The PDK used here is ASAP7 with modified .lib files: the timing, capacitance and power values were changed, while the .lef, .gds and wire RC files are unchanged. All results below are for the modified .lib, and differ from what the original PDK gives.

$ cat config.mk
export PLATFORM = asap7
export DESIGN_NAME = cpu_seq
export DESIGN_NICKNAME = d
export VERILOG_FILES = /design/src/rtl/cpu_seq.sv
export SDC_FILE = /design/constraint.sdc
export NUM_CORES = 1
export LEC_CHECK = 0
export BC_NLDM_LIB_FILES = /design/modified/asap7sc7p5t_AO_RVT_FF_nldm_211120.lib /design/modified/asap7sc7p5t_INVBUF_RVT_FF_nldm_220122.lib /design/modified/asap7sc7p5t_OA_RVT_FF_nldm_211120.lib /design/modified/asap7sc7p5t_SIMPLE_RVT_FF_nldm_211120.lib /design/modified/asap7sc7p5t_SEQ_RVT_FF_nldm_220123.lib
export BUFFER_PORTS_ARGS = -buffer_cell BUFx4_ASAP7_75t_R
export CAP_MARGIN = 20
export CORE_ASPECT_RATIO = 1.25
export CORE_MARGIN = 1.5
export CORE_UTILIZATION = 45
export CORNER = BC
export CTS_CLUSTER_SIZE = 28
export DETAILED_ROUTE_END_ITERATION = 6
export PLACE_DENSITY = 0.69
export SETUP_SLACK_MARGIN = 5.0
export SLEW_MARGIN = 20
export SYNTH_ARGS = -nofsm -noshare
export SYNTH_HDL_FRONTEND = slang
export SYNTH_SLANG_ARGS = --single-unit
$ cat constraint.sdc
# times in ps, capacitances in fF
create_clock -name clk -period 390 [get_ports clk]
set_input_delay 19.5 -clock clk [delete_from_list [all_inputs] [get_ports clk]]
set_output_delay 19.5 -clock clk [all_outputs]
set_load 0.5 [all_outputs]
$ cat src/rtl/cpu_seq.sv
// cpu_seq: multi-cycle control sequencer for a small 9-bit CPU.
// Steps FETCH/DECODE/EXEC/MEM/WB and drives IR, PC, RF and DM enables.
module cpu_seq #(
    parameter logic [2:0] OP_LDR   = 3'b100,
    parameter logic [2:0] OP_STR   = 3'b101,
    parameter logic [2:0] OP_BNE   = 3'b110,
    parameter logic [2:0] OP_HALT  = 3'b111,
    parameter int         MAX_WAIT = 8
) (
    input  logic        clk,
    input  logic        reset,
    input  logic        start,
    input  logic [8:0]  inst,
    input  logic        z,
    input  logic        mem_ready,
    output logic        ir_we,
    output logic        pc_en,
    output logic        pc_br,
    output logic        rf_we,
    output logic        dm_re,
    output logic        dm_we,
    output logic        busy,
    output logic        done,
    output logic        err,
    output logic [15:0] retired,
    output logic [2:0]  state
);

    typedef enum logic [2:0] {
        S_IDLE   = 3'd0,
        S_FETCH  = 3'd1,
        S_DECODE = 3'd2,
        S_EXEC   = 3'd3,
        S_MEM    = 3'd4,
        S_WB     = 3'd5,
        S_HALT   = 3'd6,
        S_BAD    = 3'd7
    } state_t;

    localparam int WW = (MAX_WAIT < 2) ? 1 : $clog2(MAX_WAIT);
    localparam logic [WW-1:0] W_LAST = WW'(MAX_WAIT - 1);

    state_t          state_q, state_d;
    logic [2:0]      op_q, op_d;
    logic [WW-1:0]   wcnt_q, wcnt_d;
    logic            err_q, err_d;
    logic [15:0]     ret_q, ret_d;
    logic            done_q, done_d;

    logic            is_ld;
    logic            is_st;
    logic            unused_inst;

    assign is_ld       = (op_q == OP_LDR);
    assign is_st       = (op_q == OP_STR);
    assign unused_inst = ^inst[5:0];

    assign err     = err_q;
    assign retired = ret_q;
    assign state   = state_q;

    // Enables decoded from the registered state; held low while reset is high.
    always_comb begin
        ir_we = 1'b0;
        pc_en = 1'b0;
        pc_br = 1'b0;
        rf_we = 1'b0;
        dm_re = 1'b0;
        dm_we = 1'b0;
        busy  = 1'b0;
        done  = 1'b0;
        if (!reset) begin
            case (state_q)
                S_FETCH: begin
                    ir_we = 1'b1;
                    busy  = 1'b1;
                end
                S_DECODE: busy = 1'b1;
                S_EXEC: begin
                    busy = 1'b1;
                    if (op_q == OP_BNE) begin
                        pc_en = 1'b1;
                        pc_br = ~z;
                    end
                end
                S_MEM: begin
                    busy  = 1'b1;
                    dm_re = is_ld;
                    dm_we = is_st;
                    pc_en = is_st & mem_ready;
                end
                S_WB: begin
                    busy  = 1'b1;
                    rf_we = 1'b1;
                    pc_en = 1'b1;
                end
                S_HALT:  done = done_q;
                default: ;
            endcase
        end
    end

    // Next-state, wait counter, sticky error and retire counter.
    always_comb begin
        state_d = state_q;
        op_d    = op_q;
        wcnt_d  = wcnt_q;
        err_d   = err_q;
        ret_d   = ret_q;
        if (pc_en && ret_q != 16'hFFFF) begin
            ret_d = ret_q + 16'd1;
        end
        case (state_q)
            S_IDLE, S_HALT: begin
                if (start) begin
                    state_d = S_FETCH;
                    ret_d   = '0;
                    err_d   = 1'b0;
                end
            end
            S_FETCH: begin
                op_d    = inst[8:6];
                state_d = S_DECODE;
            end
            S_DECODE: begin
                state_d = (op_q == OP_HALT) ? S_HALT : S_EXEC;
            end
            S_EXEC: begin
                if (is_ld || is_st) begin
                    state_d = S_MEM;
                    wcnt_d  = '0;
                end else if (op_q == OP_BNE) begin
                    state_d = S_FETCH;
                end else begin
                    state_d = S_WB;
                end
            end
            S_MEM: begin
                if (mem_ready) begin
                    state_d = is_ld ? S_WB : S_FETCH;
                end else if (wcnt_q == W_LAST) begin
                    err_d   = 1'b1;
                    state_d = S_HALT;
                end else begin
                    wcnt_d = wcnt_q + 1'b1;
                end
            end
            S_WB:    state_d = S_FETCH;
            default: state_d = S_IDLE;
        endcase
        done_d = (state_d == S_HALT) && (state_q != S_HALT);
    end

    // State registers with synchronous active-high reset.
    always_ff @(posedge clk) begin
        if (reset) begin
            state_q <= S_IDLE;
            op_q    <= '0;
            wcnt_q  <= '0;
            err_q   <= 1'b0;
            ret_q   <= '0;
            done_q  <= 1'b0;
        end else begin
            state_q <= state_d;
            op_q    <= op_d;
            wcnt_q  <= wcnt_d;
            err_q   <= err_d;
            ret_q   <= ret_d;
            done_q  <= done_d;
        end
    end

endmodule

$ cat asap7_excerpts/config.mk
# Some lines of asap7/config.mk
# The design's config.mk overrides what is set with ?=.
export DONT_USE_CELLS          = *x1p*_ASAP7* *xp*_ASAP7*
export DONT_USE_CELLS          += SDF* ICG*
export IO_PLACER_H             ?= M4
export IO_PLACER_V             ?= M5
export PLACE_DENSITY ?= 0.60
export MIN_ROUTING_LAYER       ?= M2
export MIN_CLK_ROUTING_LAYER   ?= M4
export MAX_ROUTING_LAYER       ?= M7
$ cat asap7_excerpts/tech.lef
# Some lines of asap7/lef/asap7_tech_1x_201209.lef
LAYER M2
  TYPE ROUTING ;
  DIRECTION HORIZONTAL ;
  WIDTH 0.018 ;
  PITCH 0.045 0.036 ;
END M2
LAYER M3
  TYPE ROUTING ;
  DIRECTION VERTICAL ;
  PITCH 0.036 ;
  WIDTH 0.018 ;
END M3
LAYER M4
  TYPE ROUTING ;
  DIRECTION HORIZONTAL ;
  PITCH 0.048 ;
  WIDTH 0.024 ;
END M4
LAYER M5
  TYPE ROUTING ;
  DIRECTION VERTICAL ;
  PITCH 0.048 ;
  WIDTH 0.024 ;
END M5
LAYER M6
  TYPE ROUTING ;
  DIRECTION HORIZONTAL ;
  PITCH 0.064 ;
  WIDTH 0.032 ;
END M6
LAYER M7
  TYPE ROUTING ;
  DIRECTION VERTICAL ;
  PITCH 0.064 ;
  WIDTH 0.032 ;
  TYPE ROUTING ;
  DIRECTION VERTICAL ;
END M7
# Some lines of asap7/lef/asap7sc7p5t_28_R_1x_220121a.lef
SITE asap7sc7p5t
  CLASS CORE ;
  SIZE 0.054 BY 0.270 ;
END asap7sc7p5t
$ cat asap7_excerpts/setRC.tcl
# Some lines of asap7/setRC.tcl
# Resistance in kohm and capacitance in fF, per um of wire. Final timing uses extracted values instead.
set_layer_rc -layer M2 -resistance 4.62311E-02 -capacitance 1.84542E-01
set_layer_rc -layer M3 -resistance 3.63251E-02 -capacitance 1.53955E-01
set_layer_rc -layer M4 -resistance 2.03083E-02 -capacitance 1.89434E-01
set_layer_rc -layer M5 -resistance 1.93005E-02 -capacitance 1.71593E-01
set_layer_rc -layer M6 -resistance 1.18619E-02 -capacitance 1.76146E-01
set_layer_rc -layer M7 -resistance 1.25311E-02 -capacitance 1.47030E-01
set_wire_rc -signal -resistance 3.23151E-02 -capacitance 1.73323E-01
set_wire_rc -clock -resistance 5.13971E-02 -capacitance 1.44549E-01
$ cat asap7_excerpts/modified/cells.lib
/* modified .lib: these are not the original PDK's values */
/* An excerpt, not the whole library; the values are the modified ones that the flow read. Cells:
   for some kinds of gate, the type with the most total area after synthesis (run 1). It also covers
   part of the worst setup path after synthesis (run 1). Some of that path's arcs have their delay
   table, with only the index points near the path's slews and loads. The other tables are samples,
   cut to their first index points. All files have the units and conditions of the first. Other
   cells, attributes and tables are omitted. */
/* /design/modified/asap7sc7p5t_AO_RVT_FF_nldm_211120.lib (modified) */
library (asap7sc7p5t_AO_RVT_FF_nldm_211120) {
  delay_model : table_lookup;
  capacitive_load_unit (1,ff);
  leakage_power_unit : "1pW";
  time_unit : "1ps";
  voltage_unit : "1V";
  nom_voltage : 0.77;
  lu_table_template (delay_template_7x7_x1) {
    variable_1 : input_net_transition;
    variable_2 : total_output_net_capacitance;
  }
  power_lut_template (power_template_7x7_x1) {
    variable_1 : input_transition_time;
    variable_2 : total_output_net_capacitance;
  }
  cell (AO21x1_ASAP7_75t_R) {
    area : 0.08748;
    leakage_power () {
      value : 67.2524;
    }
    pin (Y) {
      direction : output;
      function : "(A1 * A2) + (B)";
      timing () {
        related_pin : "A1";
        timing_sense : positive_unate;
        timing_type : combinational;
        cell_rise (delay_template_7x7_x1) {
          index_1 ("5, 10, 20");
          index_2 ("0.72, 1.44, 2.88");
          values ( \
            "11.198, 13.2638, 16.9639", \
            "11.9953, 14.0645, 17.7597", \
            "13.3155, 15.4225, 19.157" \
          );
        }
      }
      internal_power () {
        related_pin : "B";
        when : "(!A1 * !A2)";
        rise_power (power_template_7x7_x1) {
          index_1 ("5, 10");
          index_2 ("0.72, 1.44");
          values ( \
            "0.0996504, 0.104338", \
            "0.0948656, 0.0987232" \
          );
        }
      }
    }
    pin (A1) {
      direction : input;
      capacitance : 0.663409;
    }
    pin (A2) {
      direction : input;
      capacitance : 0.678565;
    }
    pin (B) {
      direction : input;
      capacitance : 0.678875;
    }
  }
}
/* /design/modified/asap7sc7p5t_INVBUF_RVT_FF_nldm_220122.lib (modified) */
library (asap7sc7p5t_INVBUF_RVT_FF_nldm_211120) {
  lu_table_template (delay_template_7x7_x1) {
    variable_1 : input_net_transition;
    variable_2 : total_output_net_capacitance;
  }
  power_lut_template (power_template_7x7_x1) {
    variable_1 : input_transition_time;
    variable_2 : total_output_net_capacitance;
  }
  cell (BUFx2_ASAP7_75t_R) {
    area : 0.0729;
    leakage_power () {
      value : 40.8799;
    }
    pin (Y) {
      direction : output;
      function : "A";
      timing () {
        related_pin : "A";
        timing_sense : positive_unate;
        timing_type : combinational;
        cell_rise (delay_template_7x7_x1) {
          index_1 ("5, 10");
          index_2 ("1.44, 2.88, 5.76");
          values ( \
            "16.1696, 19.0837, 24.2511", \
            "18.1125, 21.0192, 26.1897" \
          );
        }
      }
    }
    pin (A) {
      direction : input;
      capacitance : 0.68091;
    }
  }
  cell (INVx1_ASAP7_75t_R) {
    area : 0.04374;
    leakage_power () {
      value : 13.0465;
    }
    pin (Y) {
      direction : output;
      function : "!A";
      timing () {
        related_pin : "A";
        timing_sense : negative_unate;
        timing_type : combinational;
        cell_rise (delay_template_7x7_x1) {
          index_1 ("5, 10, 20");
          index_2 ("0.72, 1.44");
          values ( \
            "4.11845, 5.68443", \
            "5.29046, 7.01793", \
            "6.94907, 9.24368" \
          );
        }
      }
      internal_power () {
        related_pin : "A";
        rise_power (power_template_7x7_x1) {
          index_1 ("5, 10, 20");
          index_2 ("0.72, 1.44, 2.88");
          values ( \
            "0.151431, 0.15596, 0.159676", \
            "0.145802, 0.148527, 0.151286", \
            "0.147768, 0.148833, 0.149721" \
          );
        }
      }
    }
    pin (A) {
      direction : input;
      capacitance : 0.840971;
    }
  }
}
/* /design/modified/asap7sc7p5t_OA_RVT_FF_nldm_211120.lib (modified) */
library (asap7sc7p5t_OA_RVT_FF_nldm_211120) {
  lu_table_template (delay_template_7x7_x1) {
    variable_1 : input_net_transition;
    variable_2 : total_output_net_capacitance;
  }
  cell (OA211x2_ASAP7_75t_R) {
    area : 0.11664;
    leakage_power () {
      value : 51.6389;
    }
    pin (Y) {
      direction : output;
      function : "(A1 * B * C) + (A2 * B * C)";
      timing () {
        related_pin : "A1";
        timing_sense : positive_unate;
        timing_type : combinational;
        cell_rise (delay_template_7x7_x1) {
          index_1 ("5, 10, 20");
          index_2 ("1.44, 2.88, 5.76");
          values ( \
            "22.2629, 25.58, 31.0587", \
            "23.8955, 27.1026, 32.6077", \
            "27.0389, 30.3239, 35.8082" \
          );
        }
      }
    }
    pin (A1) {
      direction : input;
      capacitance : 0.757632;
    }
    pin (A2) {
      direction : input;
      capacitance : 0.798587;
    }
    pin (B) {
      direction : input;
      capacitance : 0.611824;
    }
    pin (C) {
      direction : input;
      capacitance : 0.626165;
    }
  }
}
/* /design/modified/asap7sc7p5t_SIMPLE_RVT_FF_nldm_211120.lib (modified) */
library (asap7sc7p5t_SIMPLE_RVT_FF_nldm_250407) {
  lu_table_template (delay_template_7x7) {
    variable_1 : input_net_transition;
    variable_2 : total_output_net_capacitance;
  }
  cell (AND3x1_ASAP7_75t_R) {
    area : 0.08748;
    cell_leakage_power : 25.1481;
    leakage_power () {
      value : 25.1481;
    }
    pin (Y) {
      direction : output;
      function : "(A * B * C)";
      timing () {
        related_pin : "A";
        timing_sense : positive_unate;
        timing_type : combinational;
        cell_rise (delay_template_7x7) {
          index_1 ("5, 10, 20");
          index_2 ("0.72, 1.44");
          values ( \
            "14.5913, 16.9628", \
            "15.7546, 18.1128", \
            "18.0604, 20.431" \
          );
        }
      }
    }
    pin (A) {
      direction : input;
      capacitance : 0.646789;
    }
    pin (B) {
      direction : input;
      capacitance : 0.606323;
    }
    pin (C) {
      direction : input;
      capacitance : 0.638963;
    }
  }
  cell (NAND2x1_ASAP7_75t_R) {
    area : 0.08748;
    cell_leakage_power : 48.195;
    leakage_power () {
      value : 48.195;
    }
    pin (Y) {
      direction : output;
      function : "(!A) + (!B)";
      timing () {
        related_pin : "B";
        timing_sense : negative_unate;
        timing_type : combinational;
        cell_rise (delay_template_7x7) {
          index_1 ("10, 20");
          index_2 ("0.72, 1.44");
          values ( \
            "9.05249, 11.503", \
            "11.6536, 14.8944" \
          );
        }
      }
    }
    pin (A) {
      direction : input;
      capacitance : 1.1653;
    }
    pin (B) {
      direction : input;
      capacitance : 1.16699;
    }
  }
  cell (NOR2x1_ASAP7_75t_R) {
    area : 0.08748;
    cell_leakage_power : 21.1015;
    leakage_power () {
      value : 21.1015;
    }
    pin (Y) {
      direction : output;
      function : "(!A * !B)";
      timing () {
        related_pin : "A";
        timing_sense : negative_unate;
        timing_type : combinational;
        cell_rise (delay_template_7x7) {
          index_1 ("5, 10");
          index_2 ("0.72, 1.44");
          values ( \
            "7.34494, 9.38989", \
            "8.66425, 10.7745" \
          );
        }
      }
    }
    pin (A) {
      direction : input;
      capacitance : 1.45985;
    }
    pin (B) {
      direction : input;
      capacitance : 1.47961;
    }
  }
  cell (OR3x1_ASAP7_75t_R) {
    area : 0.08748;
    cell_leakage_power : 35.6753;
    leakage_power () {
      value : 35.6753;
    }
    pin (Y) {
      direction : output;
      function : "(A) + (B) + (C)";
    }
    pin (A) {
      direction : input;
      capacitance : 0.666769;
    }
    pin (B) {
      direction : input;
      capacitance : 0.625451;
    }
    pin (C) {
      direction : input;
      capacitance : 0.659193;
    }
  }
  cell (OR4x1_ASAP7_75t_R) {
    area : 0.10206;
    pin (Y) {
      direction : output;
      function : "(A) + (B) + (C) + (D)";
      timing () {
        related_pin : "A";
        timing_sense : positive_unate;
        timing_type : combinational;
        cell_fall (delay_template_7x7) {
          index_1 ("10, 20, 40");
          index_2 ("1.44, 2.88, 5.76");
          values ( \
            "30.4972, 36.0887, 45.5125", \
            "33.6991, 39.2849, 48.7165", \
            "39.6234, 45.3096, 54.8477" \
          );
        }
      }
      timing () {
        related_pin : "D";
        timing_sense : positive_unate;
        timing_type : combinational;
        cell_fall (delay_template_7x7) {
          index_1 ("10, 20, 40");
          index_2 ("0.72, 1.44");
          values ( \
            "31.2642, 34.6861", \
            "33.0565, 36.4879", \
            "35.8847, 39.3889" \
          );
        }
      }
    }
    pin (A) {
      direction : input;
      capacitance : 0.670069;
    }
    pin (B) {
      direction : input;
      capacitance : 0.625918;
    }
    pin (C) {
      direction : input;
      capacitance : 0.624581;
    }
    pin (D) {
      direction : input;
      capacitance : 0.643052;
    }
  }
  cell (XNOR2x2_ASAP7_75t_R) {
    area : 0.16038;
    cell_leakage_power : 71.0079;
    leakage_power () {
      value : 71.0079;
    }
    pin (Y) {
      direction : output;
      function : "(A * B) + (!A * !B)";
      timing () {
        related_pin : "A";
        timing_sense : non_unate;
        timing_type : combinational;
        cell_rise (delay_template_7x7) {
          index_1 ("5, 10, 20");
          index_2 ("1.44, 2.88, 5.76");
          values ( \
            "20.7353, 23.0027, 27.0735", \
            "21.8907, 24.1635, 28.2302", \
            "23.9129, 26.1828, 30.26" \
          );
        }
      }
    }
    pin (A) {
      direction : input;
      capacitance : 1.49349;
    }
    pin (B) {
      direction : input;
      capacitance : 1.39979;
    }
  }
}
/* /design/modified/asap7sc7p5t_SEQ_RVT_FF_nldm_220123.lib (modified) */
library (asap7sc7p5t_SEQ_RVT_FF_nldm_220123) {
  lu_table_template (delay_template_7x7) {
    variable_1 : input_net_transition;
    variable_2 : total_output_net_capacitance;
  }
  power_lut_template (passive_power_template_7x1) {
    variable_1 : input_transition_time;
  }
  cell (DFFHQNx1_ASAP7_75t_R) {
    area : 0.2916;
    leakage_power () {
      value : 87.4048;
    }
    pin (QN) {
      direction : output;
      function : "IQN";
      timing () {
        related_pin : "CLK";
        timing_sense : non_unate;
        timing_type : rising_edge;
        cell_fall (delay_template_7x7) {
          index_1 ("5, 10, 20");
          index_2 ("2.88, 5.76, 11.52");
          values ( \
            "49.4629, 60.0063, 77.5917", \
            "51.283, 61.8253, 79.3931", \
            "54.5078, 65.0535, 82.6574" \
          );
        }
      }
    }
    pin (CLK) {
      direction : input;
      capacitance : 0.647292;
      internal_power () {
        when : "(!D * !QN)";
        fall_power (passive_power_template_7x1) {
          index_1 ("5, 10, 20");
          values ( \
            "0.875926, 0.868855, 0.862562" \
          );
        }
      }
    }
    pin (D) {
      direction : input;
      capacitance : 0.770474;
    }
    ff (IQN,IQNN) {
      clocked_on : "CLK";
      next_state : "!D";
    }
  }
}
Results with the modified .lib:
After elaboration in Yosys (flattened, before gate mapping)
Index checks and enable logic that the tools add are counted.
{ "word_totals": {"register_bits": 27, "in_bits": 14, "out_inout_bits": 28} }
{ "op_classes": {"n_addsub": 2, "n_eq_ne": 19, "muxes": 37, "bitwise_logic": 2, "n_reduce_logical": 10} }
{ "ops": {"columns": ["cell", "count"], "rows": [
  ["$mux W16", 3],
  ["$mux W3", 10],
  ["$eq A3 B3 Y1 const B", 9],
  ["$mux W1", 20],
  ["$pmux W3 S6", 1],
  ["$add A16 B1 Y16 const B", 1],
  ["$ne A16 B16 Y1 const B", 1],
  ["$ne A2 B2 Y1 const B", 5],
  ["$reduce_and A4 Y1", 2],
  ["$eq A3 B2 Y1 const B", 2],
  ["$pmux W3 S2", 1],
  ["$reduce_or A5 Y1", 1],
  ["$reduce_bool A2 Y1", 2],
  ["$add A3 B1 Y3 const B", 1],
  ["$eq A3 B1 Y1 const B", 1],
  ["$logic_not A3 Y1", 1],
  ["$ne A3 B3 Y1 const B", 1],
  ["$pmux W1 S3", 1],
  ["$logic_and A1 B1 Y1", 2],
  ["$pmux W1 S2", 1],
  ["$reduce_or A2 Y1", 1],
  ["$and A1 B1 Y1", 1],
  ["$logic_or A1 B1 Y1", 1],
  ["$not A1 Y1", 1]
]} }

Depth between registers and ports, before layout
Gate-level depths: netlist (run 1).
{ "depth": {"depth_word": 8, "mapped_depth": 7, "ltp_nobuf": 6} }

Worst setup path after synthesis (run 1)
OpenSTA, ideal clock, no wires.
{ "synth_timing": {"path_type": "reg2reg", "from": "register ret_q[0] (netlist: retired[0])", "to": "register ret_q[9] (netlist: retired[9])", "setup_ps": 17.2, "arrival_time_ps": 214.8, "required_ps": 372.8, "path_slack_ps": 158.0, "path_stages_with_launch": 6, "n_path_buf": 0, "synth_period_minus_slack_ps": 232.0, "cell_sequence": "DFFHQNx1 OR4x1 OR2x2 OR3x1 OR4x1 NAND2x1"} }
{ "synth_between": {"elab_chain_cells": 5, "word_cells_on_any_way": 6} }
{ "synth_lines": {"columns": ["item", "line_no", "rtl"], "rows": [
  ["start: declaration", "47", "logic [15:0] ret_q, ret_d;"],
  ["start signal: assignment", "168", "ret_q <= ret_d;"],
  ["branches (longest 2 deep; another with $add A16 B1 Y16)", null, null],
  ["$mux W16 *", "110", "if (pc_en && ret_q != 16'hFFFF) begin"],
  ["$mux W16", "115", "if (start) begin"],
  ["$mux W16 *", "113", "case (state_q)"]
]} }
Every way passes the cells marked *.
A chain may end at the register's enable or synchronous reset.

Worst setup path in the final report (run 1)
{ "layout_timing": {"from": "register state_q[2] (netlist: state[2])", "to": "output pc_en"} }
{ "layout_between": {"elab_chain_cells": 3, "word_cells_on_any_way": 5} }
{ "layout_lines": {"columns": ["item", "line_no", "rtl"], "rows": [
  ["start: declaration", "43", "state_t state_q, state_d;"],
  ["start signal: assignment", "164", "state_q <= state_d;"],
  ["$eq A3 B3 Y1 / $eq A3 B2 Y1 (equally long branches)", "73", "case (state_q)"],
  ["$pmux W1 S3 *", "73", null],
  ["$mux W1 *", "72", "if (!reset) begin"],
  ["end: declaration", "17", "output logic pc_en,"]
]} }
Mark *: on every way between the ends. The rest lies on a longest branch, timed or not.

Use of the excerpt's cells after synthesis (run 1)
{ "synth_cell_usage": {"columns": ["cell_type", "count", "area_um2"], "rows": [
  ["DFFHQNx1", 27, 7.873],
  ["INVx1", 33, 1.443],
  ["AO21x1", 15, 1.312],
  ["OR3x1", 15, 1.312],
  ["OA211x2", 11, 1.283],
  ["NOR2x1", 14, 1.225],
  ["OR4x1", 9, 0.919],
  ["NAND2x1", 8, 0.700],
  ["AND3x1", 7, 0.612],
  ["BUFx2", 6, 0.437],
  ["XNOR2x2", 2, 0.321],
  ["types not in the excerpt (18)", 55, 6.313],
  ["total", 202, 23.751]
]} }

Cell delays on the worst setup path before layout (run 1)
OpenSTA, ideal clock, no wires.
{ "synth_launch": {"path_type": "reg2reg", "launch_clk_at_ps": 0.0} }
{ "synth_arcs": {"columns": ["cell_type", "arc", "edge_in_out", "input_slew_ps", "fanout", "load_fF", "arc_delay_ps", "t_out_ps"], "rows": [
  ["DFFHQNx1", "CLK -> QN", "rise -> fall", 0.0, 5, 4.70, 54.3, 54.3],
  ["OR4x1", "A -> Y", "fall -> fall", 39.6, 5, 4.05, 49.1, 103.4],
  ["OR2x2", "A -> Y", "fall -> fall", 31.8, 5, 3.83, 30.9, 134.3],
  ["OR3x1", "B -> Y", "fall -> fall", 17.0, 3, 2.95, 34.3, 168.6],
  ["OR4x1", "D -> Y", "fall -> fall", 23.8, 1, 1.17, 35.7, 204.3],
  ["NAND2x1", "B -> Y", "fall -> rise", 14.8, 1, 0.77, 10.5, 214.8]
]} }
{ "synth_path_end": {"arrival_time_ps": 214.8, "required_ps": 372.8, "path_slack_ps": 158.0} }

Results with the modified .lib:
==> impl_metrics.py, run 1 <==
metrics = {
    "cts": {
        "clk_latency_ps": 53,
        "post-cts-setup-buffers": 0,
        "htree_num_levels": 1,
        "cts_sinks": 27,
        "clock_path_buffers": 2,
        "cts_tree": "built",
        "cts_buffers": 3,
        "clkTransAtPathRegs_ps": 50,
        "cts_resized": 0,
        "cts-root-buf": "BUFx2",
    },
    "timing": {
        "fin_setup_tns_ps": 0,
        "clock-skew-final_ps": 5.86,
        "min_period_ps": 336,
        "fin_hold_ws_ps": 8.22,
        "hold_viol_final": 0,
        "fmax_ghz": 2.97,
        "rsz0062_at_grt": "false",
        "setup_ws_ps": 53.5,
        "relSlewSlack": 0.687,
        "setup_viol": 0,
        "finalCritPeriodShare": 0.863,
        "tightest_slew_ps": 100,
        "slew_viol_final": 0,
    },
    "routing": {
        "via_per_inst": 6.36,
        "routedWlPerCell_um": 1.61,
        "wirelength_um": 484,
        "drt_iter0_drc": 21,
        "firstDrtPassIters": 2,
        "antenna_left": 0,
        "drcViolationCount": 0,
        "route.vias.total": 1907,
    },
    "die": {
        "fp-row-count": 29,
        "ios": 42,
        "initial_utilization": 0.468,
        "core_region_area_sq_um": 50.7,
        "die_w_um": 9.50,
        "die_y_um": 11.1,
        "dieArea_sq_um": 106,
    },
    "yosys": {
        "ys_types": 29,
        "syn-num-nets": 216,
        "async_reset_ff_frac": 0,
        "synth-seq-area-share": 0.331,
        "synth.most_common_cell": "INVx1",
        "ys_warn_count": 1,
        "synth_area_per_cell_sq_um": 0.118,
        "yosys-top-cells-count": "INVx1, DFFHQNx1, AO21x1, OR3x1, NOR2x1",
        "synth.largest_area_cell": "DFFHQNx1",
        "yosys-top-cells-area": "DFFHQNx1, INVx1, AO21x1",
        "synthCells": 202,
        "yosysTopAreaCellShare": 0.331,
        "synth_area_sq_um": 23.8,
        "synth_ff_type": "DFFHQNx1",
        "ys_ff_latch": 27,
    },
    "setup_path": {
        "crit_path_end_kind": "primary output",
        "crit_arrival_ps": 317,
        "required_ps": 371,
        "cp-start-kind": "register",
        "criticalPathCategory": "reg2out",
        "critical_path.max_fanout": 11,
    },
    "global_route": {
        "grt_overflow_total": 0,
        "grt_pass1_wl_um": 795,
        "grt_start_max_net_pins": 16,
        "grt_util_all_layers": 0.0572,
        "first_global_vias": 1796,
    },
    "cells_and_area": {
        "drive_gt1_frac": 0.331,
        "syn2layout_area_growth_pct": 23.4,
        "register_area_sq_um": 7.87,
        "n_antenna_cell": 0,
        "fillers": 304,
        "multi_input_area_sq_um": 13.5,
        "fin_cells": 300,
        "finalNetCount": 257,
    },
    "placement": {
        "place_ws_ps": 107,
        "port_buffers": 35,
        "place_hpwl_um": 375,
        "gp_congestion": 0.523,
        "placed_cells": 289,
    },
    "outcome": {
        "outcome": "completed",
    },
    "worst_hold_path": {
        "holdCritPathClass": "in2reg",
    },
    "power_and_ir_drop": {
        "cellLeakagePower_nw": 9.49,
        "peakVddDrop_v": 0.00180,
        "total_power_mw": 0.310,
        "cellPowerDensity_nw_per_um2": 10600,
    },
    "flow_run": {
        "max-cap-violations": 0,
    },
}
[cells by family (layout without fill, tap and decap cells)]
kind of cell / Yosys count / count (layout) / share of synthesized area
compound gates: 49 / 49 / 0.232
flops: 27 / 27 / 0.331
xor+xnor: 2 / 2 / 0.0135
simple gates: 80 / 80 / 0.325
buf+inv: 44 / 84 / 0.0982
[state kept, by name (all words and copies together), names as in the netlist]
register	count
done_q	1
state	3
retired	16
wcnt_q	3
op_q	3
err	1
[per-stage QoR]
step	util	area (sq um)
floorplan	-	23.8
global placement	0.562	28.5
detailed placement	0.562	28.5
CTS	0.578	29.3
global route	0.578	29.3
finish	0.578	29.3
[cell type report]
| cell class | count | share of cell area |
|---|---|---|
| well taps | 58 | 0.0577 |
| multi-input cells | 131 | 0.462 |
| flip-flops and latches | 27 | 0.269 |
| clock buffers | 3 | 0.00746 |
| inverters | 35 | 0.0537 |
| clock inverters | 1 | 0.00199 |
| repair buffers | 45 | 0.148 |
[cell usage in the layout, fill, tap and decap left out, drive strengths merged]
cell type  count
BUF           48
INV           36
DFFHQN        27
OR3           15
AO21          15
NOR2          14
OA211         11
OR4            9
NAND2          8
AND3           8
AOI21          7
OR5            6
AND2           6
OR2            5
OAI21          5
AND4           4
OA21           4
AND5           3
AO32           3
AOI221         2
XNOR2          2
AOI211         2
NOR3           1
NAND3          1
[final timing paths]
| kind | to | slack (ps) | cells after the start | start |
|---|---|---|---|---|
| worst max-delay path | pc_en | 54 | 5 | state[2] |
| worst max register to register | retired[5] | 101 | 6 | state[2] |
| worst min-delay path | op_q[2] | 8 | 3 | inst[8] |
| worst min register to register | err | 46 | 1 | err |
[critical path: stages, from the launching register on]
cell,delay [ps]
DFFHQNx1,85
INVx3,23
AND4x1,24
AOI221x1,47
INVx1,44
BUFx4,37
[routing by layer]
layer  part of all wire  wire, um  vias to the layer above  track usage
M1                    -         -                      791            -
M4                0.089        43                       14       0.0238
M6                    0         0                        0            0
M5                0.019         9                        0       0.0138
M7                    0         0                        -            0
M3                 0.52       250                       92        0.122
M2                 0.37       181                     1010        0.116
[what timing repair did]
| item | in CTS | in global routing |
|---|---|---|
| setup endpoints to repair | 0 | 0 |
| hold endpoints to repair | 9 | 0 |
| hold buffers | 7 | 0 |
[power by group]
| group | leakage [nW] | internal (mW) | switching [mW] |
|---|---|---|---|
| Clock | 0.0744 | 0.0175 | 0.0386 |
| Sequential | 2.57 | 0.139 | 0.0118 |
| Combinational | 6.84 | 0.0534 | 0.0499 |
| Total | 9.49 | 0.210 | 0.100 |
No activity file was read; power rests on OpenSTA's default activity.
==> run 2: changes to the inputs <==
==> constraint.sdc (replaced) <==
# times in ps, capacitances in fF
create_clock -name clk -period 390 [get_ports clk]
set_input_delay 78 -clock clk [delete_from_list [all_inputs] [get_ports clk]]
set_output_delay 78 -clock clk [all_outputs]
set_load 0.5 [all_outputs]
Results with the modified .lib:
==> impl_metrics.py, run 2 (same netlist as run 1, synthesis figures left out) <==
metrics = {
    "die": {
        "initial_utilization": 0.468,
        "die_y_um": 11.1,
        "fp-row-count": 29,
        "die_w_um": 9.50,
        "dieArea_sq_um": 106,
        "core_region_area_sq_um": 50.7,
        "ios": 42,
    },
    "timing": {
        "setup_ws_ps": 32.0,
        "fin_setup_tns_ps": 0,
        "finalCritPeriodShare": 0.918,
        "setup_viol": 0,
        "clock-skew-final_ps": 5.51,
        "fmax_ghz": 2.79,
        "tightest_slew_ps": 94.5,
        "min_period_ps": 358,
        "rsz0062_at_grt": "false",
        "hold_viol_final": 0,
        "slew_viol_final": 0,
        "relSlewSlack": 0.705,
    },
    "cells_and_area": {
        "largest_register_ff_count": 16,
        "finalNetCount": 249,
        "n_antenna_cell": 0,
        "fillers": 287,
        "register_area_sq_um": 7.87,
        "syn2layout_area_growth_pct": 20.9,
        "design_area_sq_um": 28.7,
        "layout_commonest_cell": "BUFx4",
        "fin_util": 0.566,
        "drive_gt1_frac": 0.308,
        "multi_input_area_sq_um": 13.5,
        "final_cell_mix": "BUFx4, INVx1, DFFHQNx1",
    },
    "global_route": {
        "grt_overflow_total": 0,
        "grt_use_m2": 0.114,
        "grt_util_all_layers": 0.0543,
        "first_global_vias": 1708,
        "m3_usage": 0.115,
        "top_usage_layer": "M3",
        "grt_start_max_net_pins": 21,
        "grt_pass1_wl_um": 765,
        "m4_usage": 0.0238,
    },
    "cts": {
        "clk_latency_ps": 52,
        "post-cts-setup-buffers": 0,
        "ctsHoldBuffers": 0,
        "cts-root-buf": "BUFx2",
        "cts_tree": "built",
        "htree_num_levels": 1,
        "cts_sinks": 27,
        "clkTransAtPathRegs_ps": 48,
        "cts_buffers": 3,
        "cts_resized": 0,
        "clock_path_buffers": 2,
    },
    "setup_path": {
        "worstPathCellList": "INVx1 > OR3x1 > OR5x1 > INVx1 > BUFx4",
        "crit_path_end_kind": "primary output",
        "required_ps": 312,
        "cp_slowest_cell": "DFFHQNx1",
        "crit_path_start": "state[0]",
        "crit_arrival_ps": 280,
        "cp-start-kind": "register",
        "critical_path.max_fanout": 13,
        "criticalPathCategory": "reg2out",
        "worstReg2RegStart": "state[2]",
        "cp_common_cell": "INVx1",
        "cp_slowest_stage_delay_ps": 91,
    },
    "routing": {
        "routedWlPerCell_um": 1.61,
        "drcViolationCount": 0,
        "route.vias.total": 1861,
        "firstDrtPassIters": 2,
        "wirelength_um": 471,
        "drt_iter0_drc": 23,
        "antenna_left": 0,
        "via_per_inst": 6.37,
    },
    "placement": {
        "placed_area_sq_um": 28.4,
        "place_ws_ps": 79.3,
        "gp_congestion": 0.523,
        "place_hpwl_um": 363,
        "port_buffers": 35,
    },
    "power_and_ir_drop": {
        "peakVddDrop_v": 0.00278,
        "cellLeakagePower_nw": 9.30,
        "cellPowerDensity_nw_per_um2": 10700,
    },
    "worst_hold_path": {
        "min-delay-start": "err",
        "holdCritPathClass": "reg2reg",
    },
    "outcome": {
        "outcome": "completed",
    },
    "flow_run": {
        "max-cap-violations": 0,
    },
}
==> run 2: cell count changes in the layout (fill, tap and decap cells not counted) <==
cell / delta
INVx2: -1
BUFx3: -1
BUFx2: -6
==> run 2: metal layers <==
| layer | wire (um) | vias to the layer above |
|---|---|---|
| M7 | 0 | - |
| M6 | 0 | 0 |
| M5 | 7 | 0 |
| M4 | 42 | 12 |
| M3 | 239 | 84 |
| M2 | 182 | 990 |
| M1 | - | 775 |
==> run 2: critical path: cells and delay by family (launching register included) <==
| kind | cells | cell delay, ps |
|---|---|---|
| and+or+nand+nor | 2 | 85 |
| DFF | 1 | 91 |
| buffers and inverters | 3 | 52 |
==> run 2: worst paths after layout <==
kind,end,slack (ps),cells past startpoint
max,dm_we,32,5
min,err,46,1
max reg2reg,retired[10],119,6
min reg2reg,err,46,1
==> run 2: area by class of cell <==
class                      count  share of cell area
clock buffer                   4              0.0102
inverter                      35              0.0548
sequential                    27               0.274
multi-input combinational    131               0.472
timing repair buffer          37               0.130
tap                           58              0.0589
==> run 2: through the flow <==
step	hold slack, ps	instances	total power, mW
final	45.8	292	0.309
after global placement	43.3	288	0.254
after floorplan	41.6	202	0.235
after global routing	47.4	292	0.317
after detailed placement	43.4	288	0.254
after CTS	46.2	292	0.309
==> run 2: power by group <==
| part | internal [mW] | total, mW | switching, mW |
|---|---|---|---|
| registers | 0.138 | 0.154 | 0.0151 |
| logic | 0.0505 | 0.0963 | 0.0458 |
| clock network | 0.0215 | 0.0587 | 0.0372 |
| total | 0.210 | 0.309 | 0.0981 |
==> run 3: changes to the inputs <==
==> constraint.sdc (replaced) <==
# times in ps, capacitances in fF
create_clock -name clk -period 390 [get_ports clk]
set_input_delay 0 -clock clk [delete_from_list [all_inputs] [get_ports clk]]
set_output_delay 0 -clock clk [all_outputs]
set_load 0.5 [all_outputs]
Results with the modified .lib:
==> impl_metrics.py, run 3 (same netlist as run 1, synthesis figures left out) <==
metrics = {
    "outcome": {
        "outcome": "completed",
    },
    "timing": {
        "fin_setup_tns_ps": 0,
        "clock-skew-final_ps": 6.07,
        "finalCritPeriodShare": 0.821,
        "slew_viol_final": 0,
        "min_period_ps": 320,
        "setup_viol": 0,
        "relSlewSlack": 0.684,
        "rsz0062_at_grt": "false",
        "hold_viol_final": 0,
        "tightest_slew_ps": 101,
        "fmax_ghz": 3.12,
        "fin_hold_ws_ps": 2.39,
        "setup_ws_ps": 69.6,
    },
    "cells_and_area": {
        "n_antenna_cell": 0,
        "layout_commonest_cell": "BUFx4",
        "largest_register_ff_count": 16,
        "design_area_sq_um": 29.7,
        "final_cell_mix": "BUFx4, INVx1, DFFHQNx1",
        "drive_gt1_frac": 0.347,
        "fin_cells": 306,
        "syn2layout_area_growth_pct": 25.2,
        "fin_util": 0.586,
        "finalNetCount": 263,
    },
    "routing": {
        "drt_iter0_drc": 13,
        "antenna_left": 0,
        "wl_m3_um": 253,
        "m2Wirelength_um": 193,
        "route.vias.total": 1884,
        "drcViolationCount": 0,
        "routedWlPerCell_um": 1.60,
        "firstDrtPassIters": 3,
        "wl_m4_um": 33,
        "via_per_inst": 6.16,
        "wirelength_um": 490,
    },
    "flow_run": {
        "max-cap-violations": 0,
    },
    "die": {
        "initial_utilization": 0.468,
        "fp-row-count": 29,
        "core_region_area_sq_um": 50.7,
        "die_y_um": 11.1,
        "die_w_um": 9.50,
        "ios": 42,
        "dieArea_sq_um": 106,
    },
    "power_and_ir_drop": {
        "power.share.clock": 0.181,
        "sequentialPowerShare": 0.482,
        "peakVddDrop_v": 0.00299,
        "p_sw_mw": 0.101,
        "p_int_mw": 0.211,
        "total_power_mw": 0.312,
        "comb_power_share": 0.337,
        "switching_share": 0.324,
        "cellPowerDensity_nw_per_um2": 10500,
        "cellLeakagePower_nw": 9.62,
    },
    "cts": {
        "htree_num_levels": 1,
        "clock_path_buffers": 2,
        "cts_resized": 0,
        "clk_latency_ps": 54,
        "cts_sinks": 27,
        "cts_tree": "built",
        "cts-root-buf": "BUFx2",
        "clkTransAtPathRegs_ps": 52,
        "cts_buffers": 3,
        "post-cts-setup-buffers": 0,
    },
    "global_route": {
        "top_usage_layer": "M2",
        "grt_overflow_total": 0,
        "m4_usage": 0.0215,
        "m3_usage": 0.125,
        "grt_pass1_wl_um": 827,
        "grt_use_m2": 0.127,
        "first_global_vias": 1836,
        "grt_start_max_net_pins": 16,
        "grt_util_all_layers": 0.0595,
    },
    "setup_path": {
        "cp_slowest_stage_delay_ps": 86,
        "crit_arrival_ps": 320,
        "crit_path_end_kind": "primary output",
        "rrSetupSlack_ps": 97,
        "criticalPathCategory": "reg2out",
        "cp_slowest_cell": "DFFHQNx1",
        "crit_family": "buffers and inverters",
        "required_ps": 390,
        "worstPathCellList": "INVx3 > AND4x1 > AOI221x1 > INVx1 > BUFx4",
        "cp-start-kind": "register",
        "path_buf_inv": 3,
        "critical_path.max_fanout": 11,
    },
    "placement": {
        "placed_area_sq_um": 28.5,
        "port_buffers": 35,
        "placed_cells": 289,
        "place_ws_ps": 106,
        "place_hpwl_um": 373,
        "gp_congestion": 0.523,
    },
    "worst_hold_path": {
        "holdCritPathClass": "in2reg",
    },
}
[run 3: cell types whose count changed in the layout (fill, tap and decap cells not counted)]
cell and change:
BUFx3 +1, INVx2 +1, BUFx2 +12
[run 3: final timing paths]
| check | from | to | cells after the start |
|---|---|---|---|
| max | state[2] | pc_en | 5 |
| min | reset | state[1] | 4 |
| max reg2reg | state[2] | retired[5] | 6 |
| min reg2reg | err | err | 1 |
[run 3: worst register-to-register path, stage delays in order, from the launching register on]
cell      delay (ps)
DFFHQNx1          86
INVx3             24
AND4x1            26
AOI221x1          47
BUFx3             54
OR3x1             38
AOI21x1           10
[run 3: cell type report]
cell class,instances,area (sq um)
fillers,280,21.0
flip-flops and latches,27,7.87
multi-input cells,131,13.5
well taps,58,1.69
inverters,35,1.57
repair buffers,51,4.78
clock inverters,1,0.0583
clock buffers,3,0.219
[run 3: timing repair]
action	in CTS	in global routing
endpoints found under the hold margin	15	0
hold buffers	13	0
endpoints found under the setup margin	0	0
[run 3: power groups by stage]
stage	clock, mW	sequential (mW)	combinational (mW)
finish	0.0567	0.151	0.105
global route	0.0594	0.152	0.109
CTS	0.0569	0.151	0.105
detailed placement	0	0.155	0.101
global placement	0	0.155	0.101
floorplan	0	0.152	0.0830
[run 3: layer usage]
layer	vias to the layer above	part of all wire
M1	803	-
M2	991	0.39
M3	76	0.52
M4	14	0.067
M5	0	0.018
M6	0	0
M7	-	0
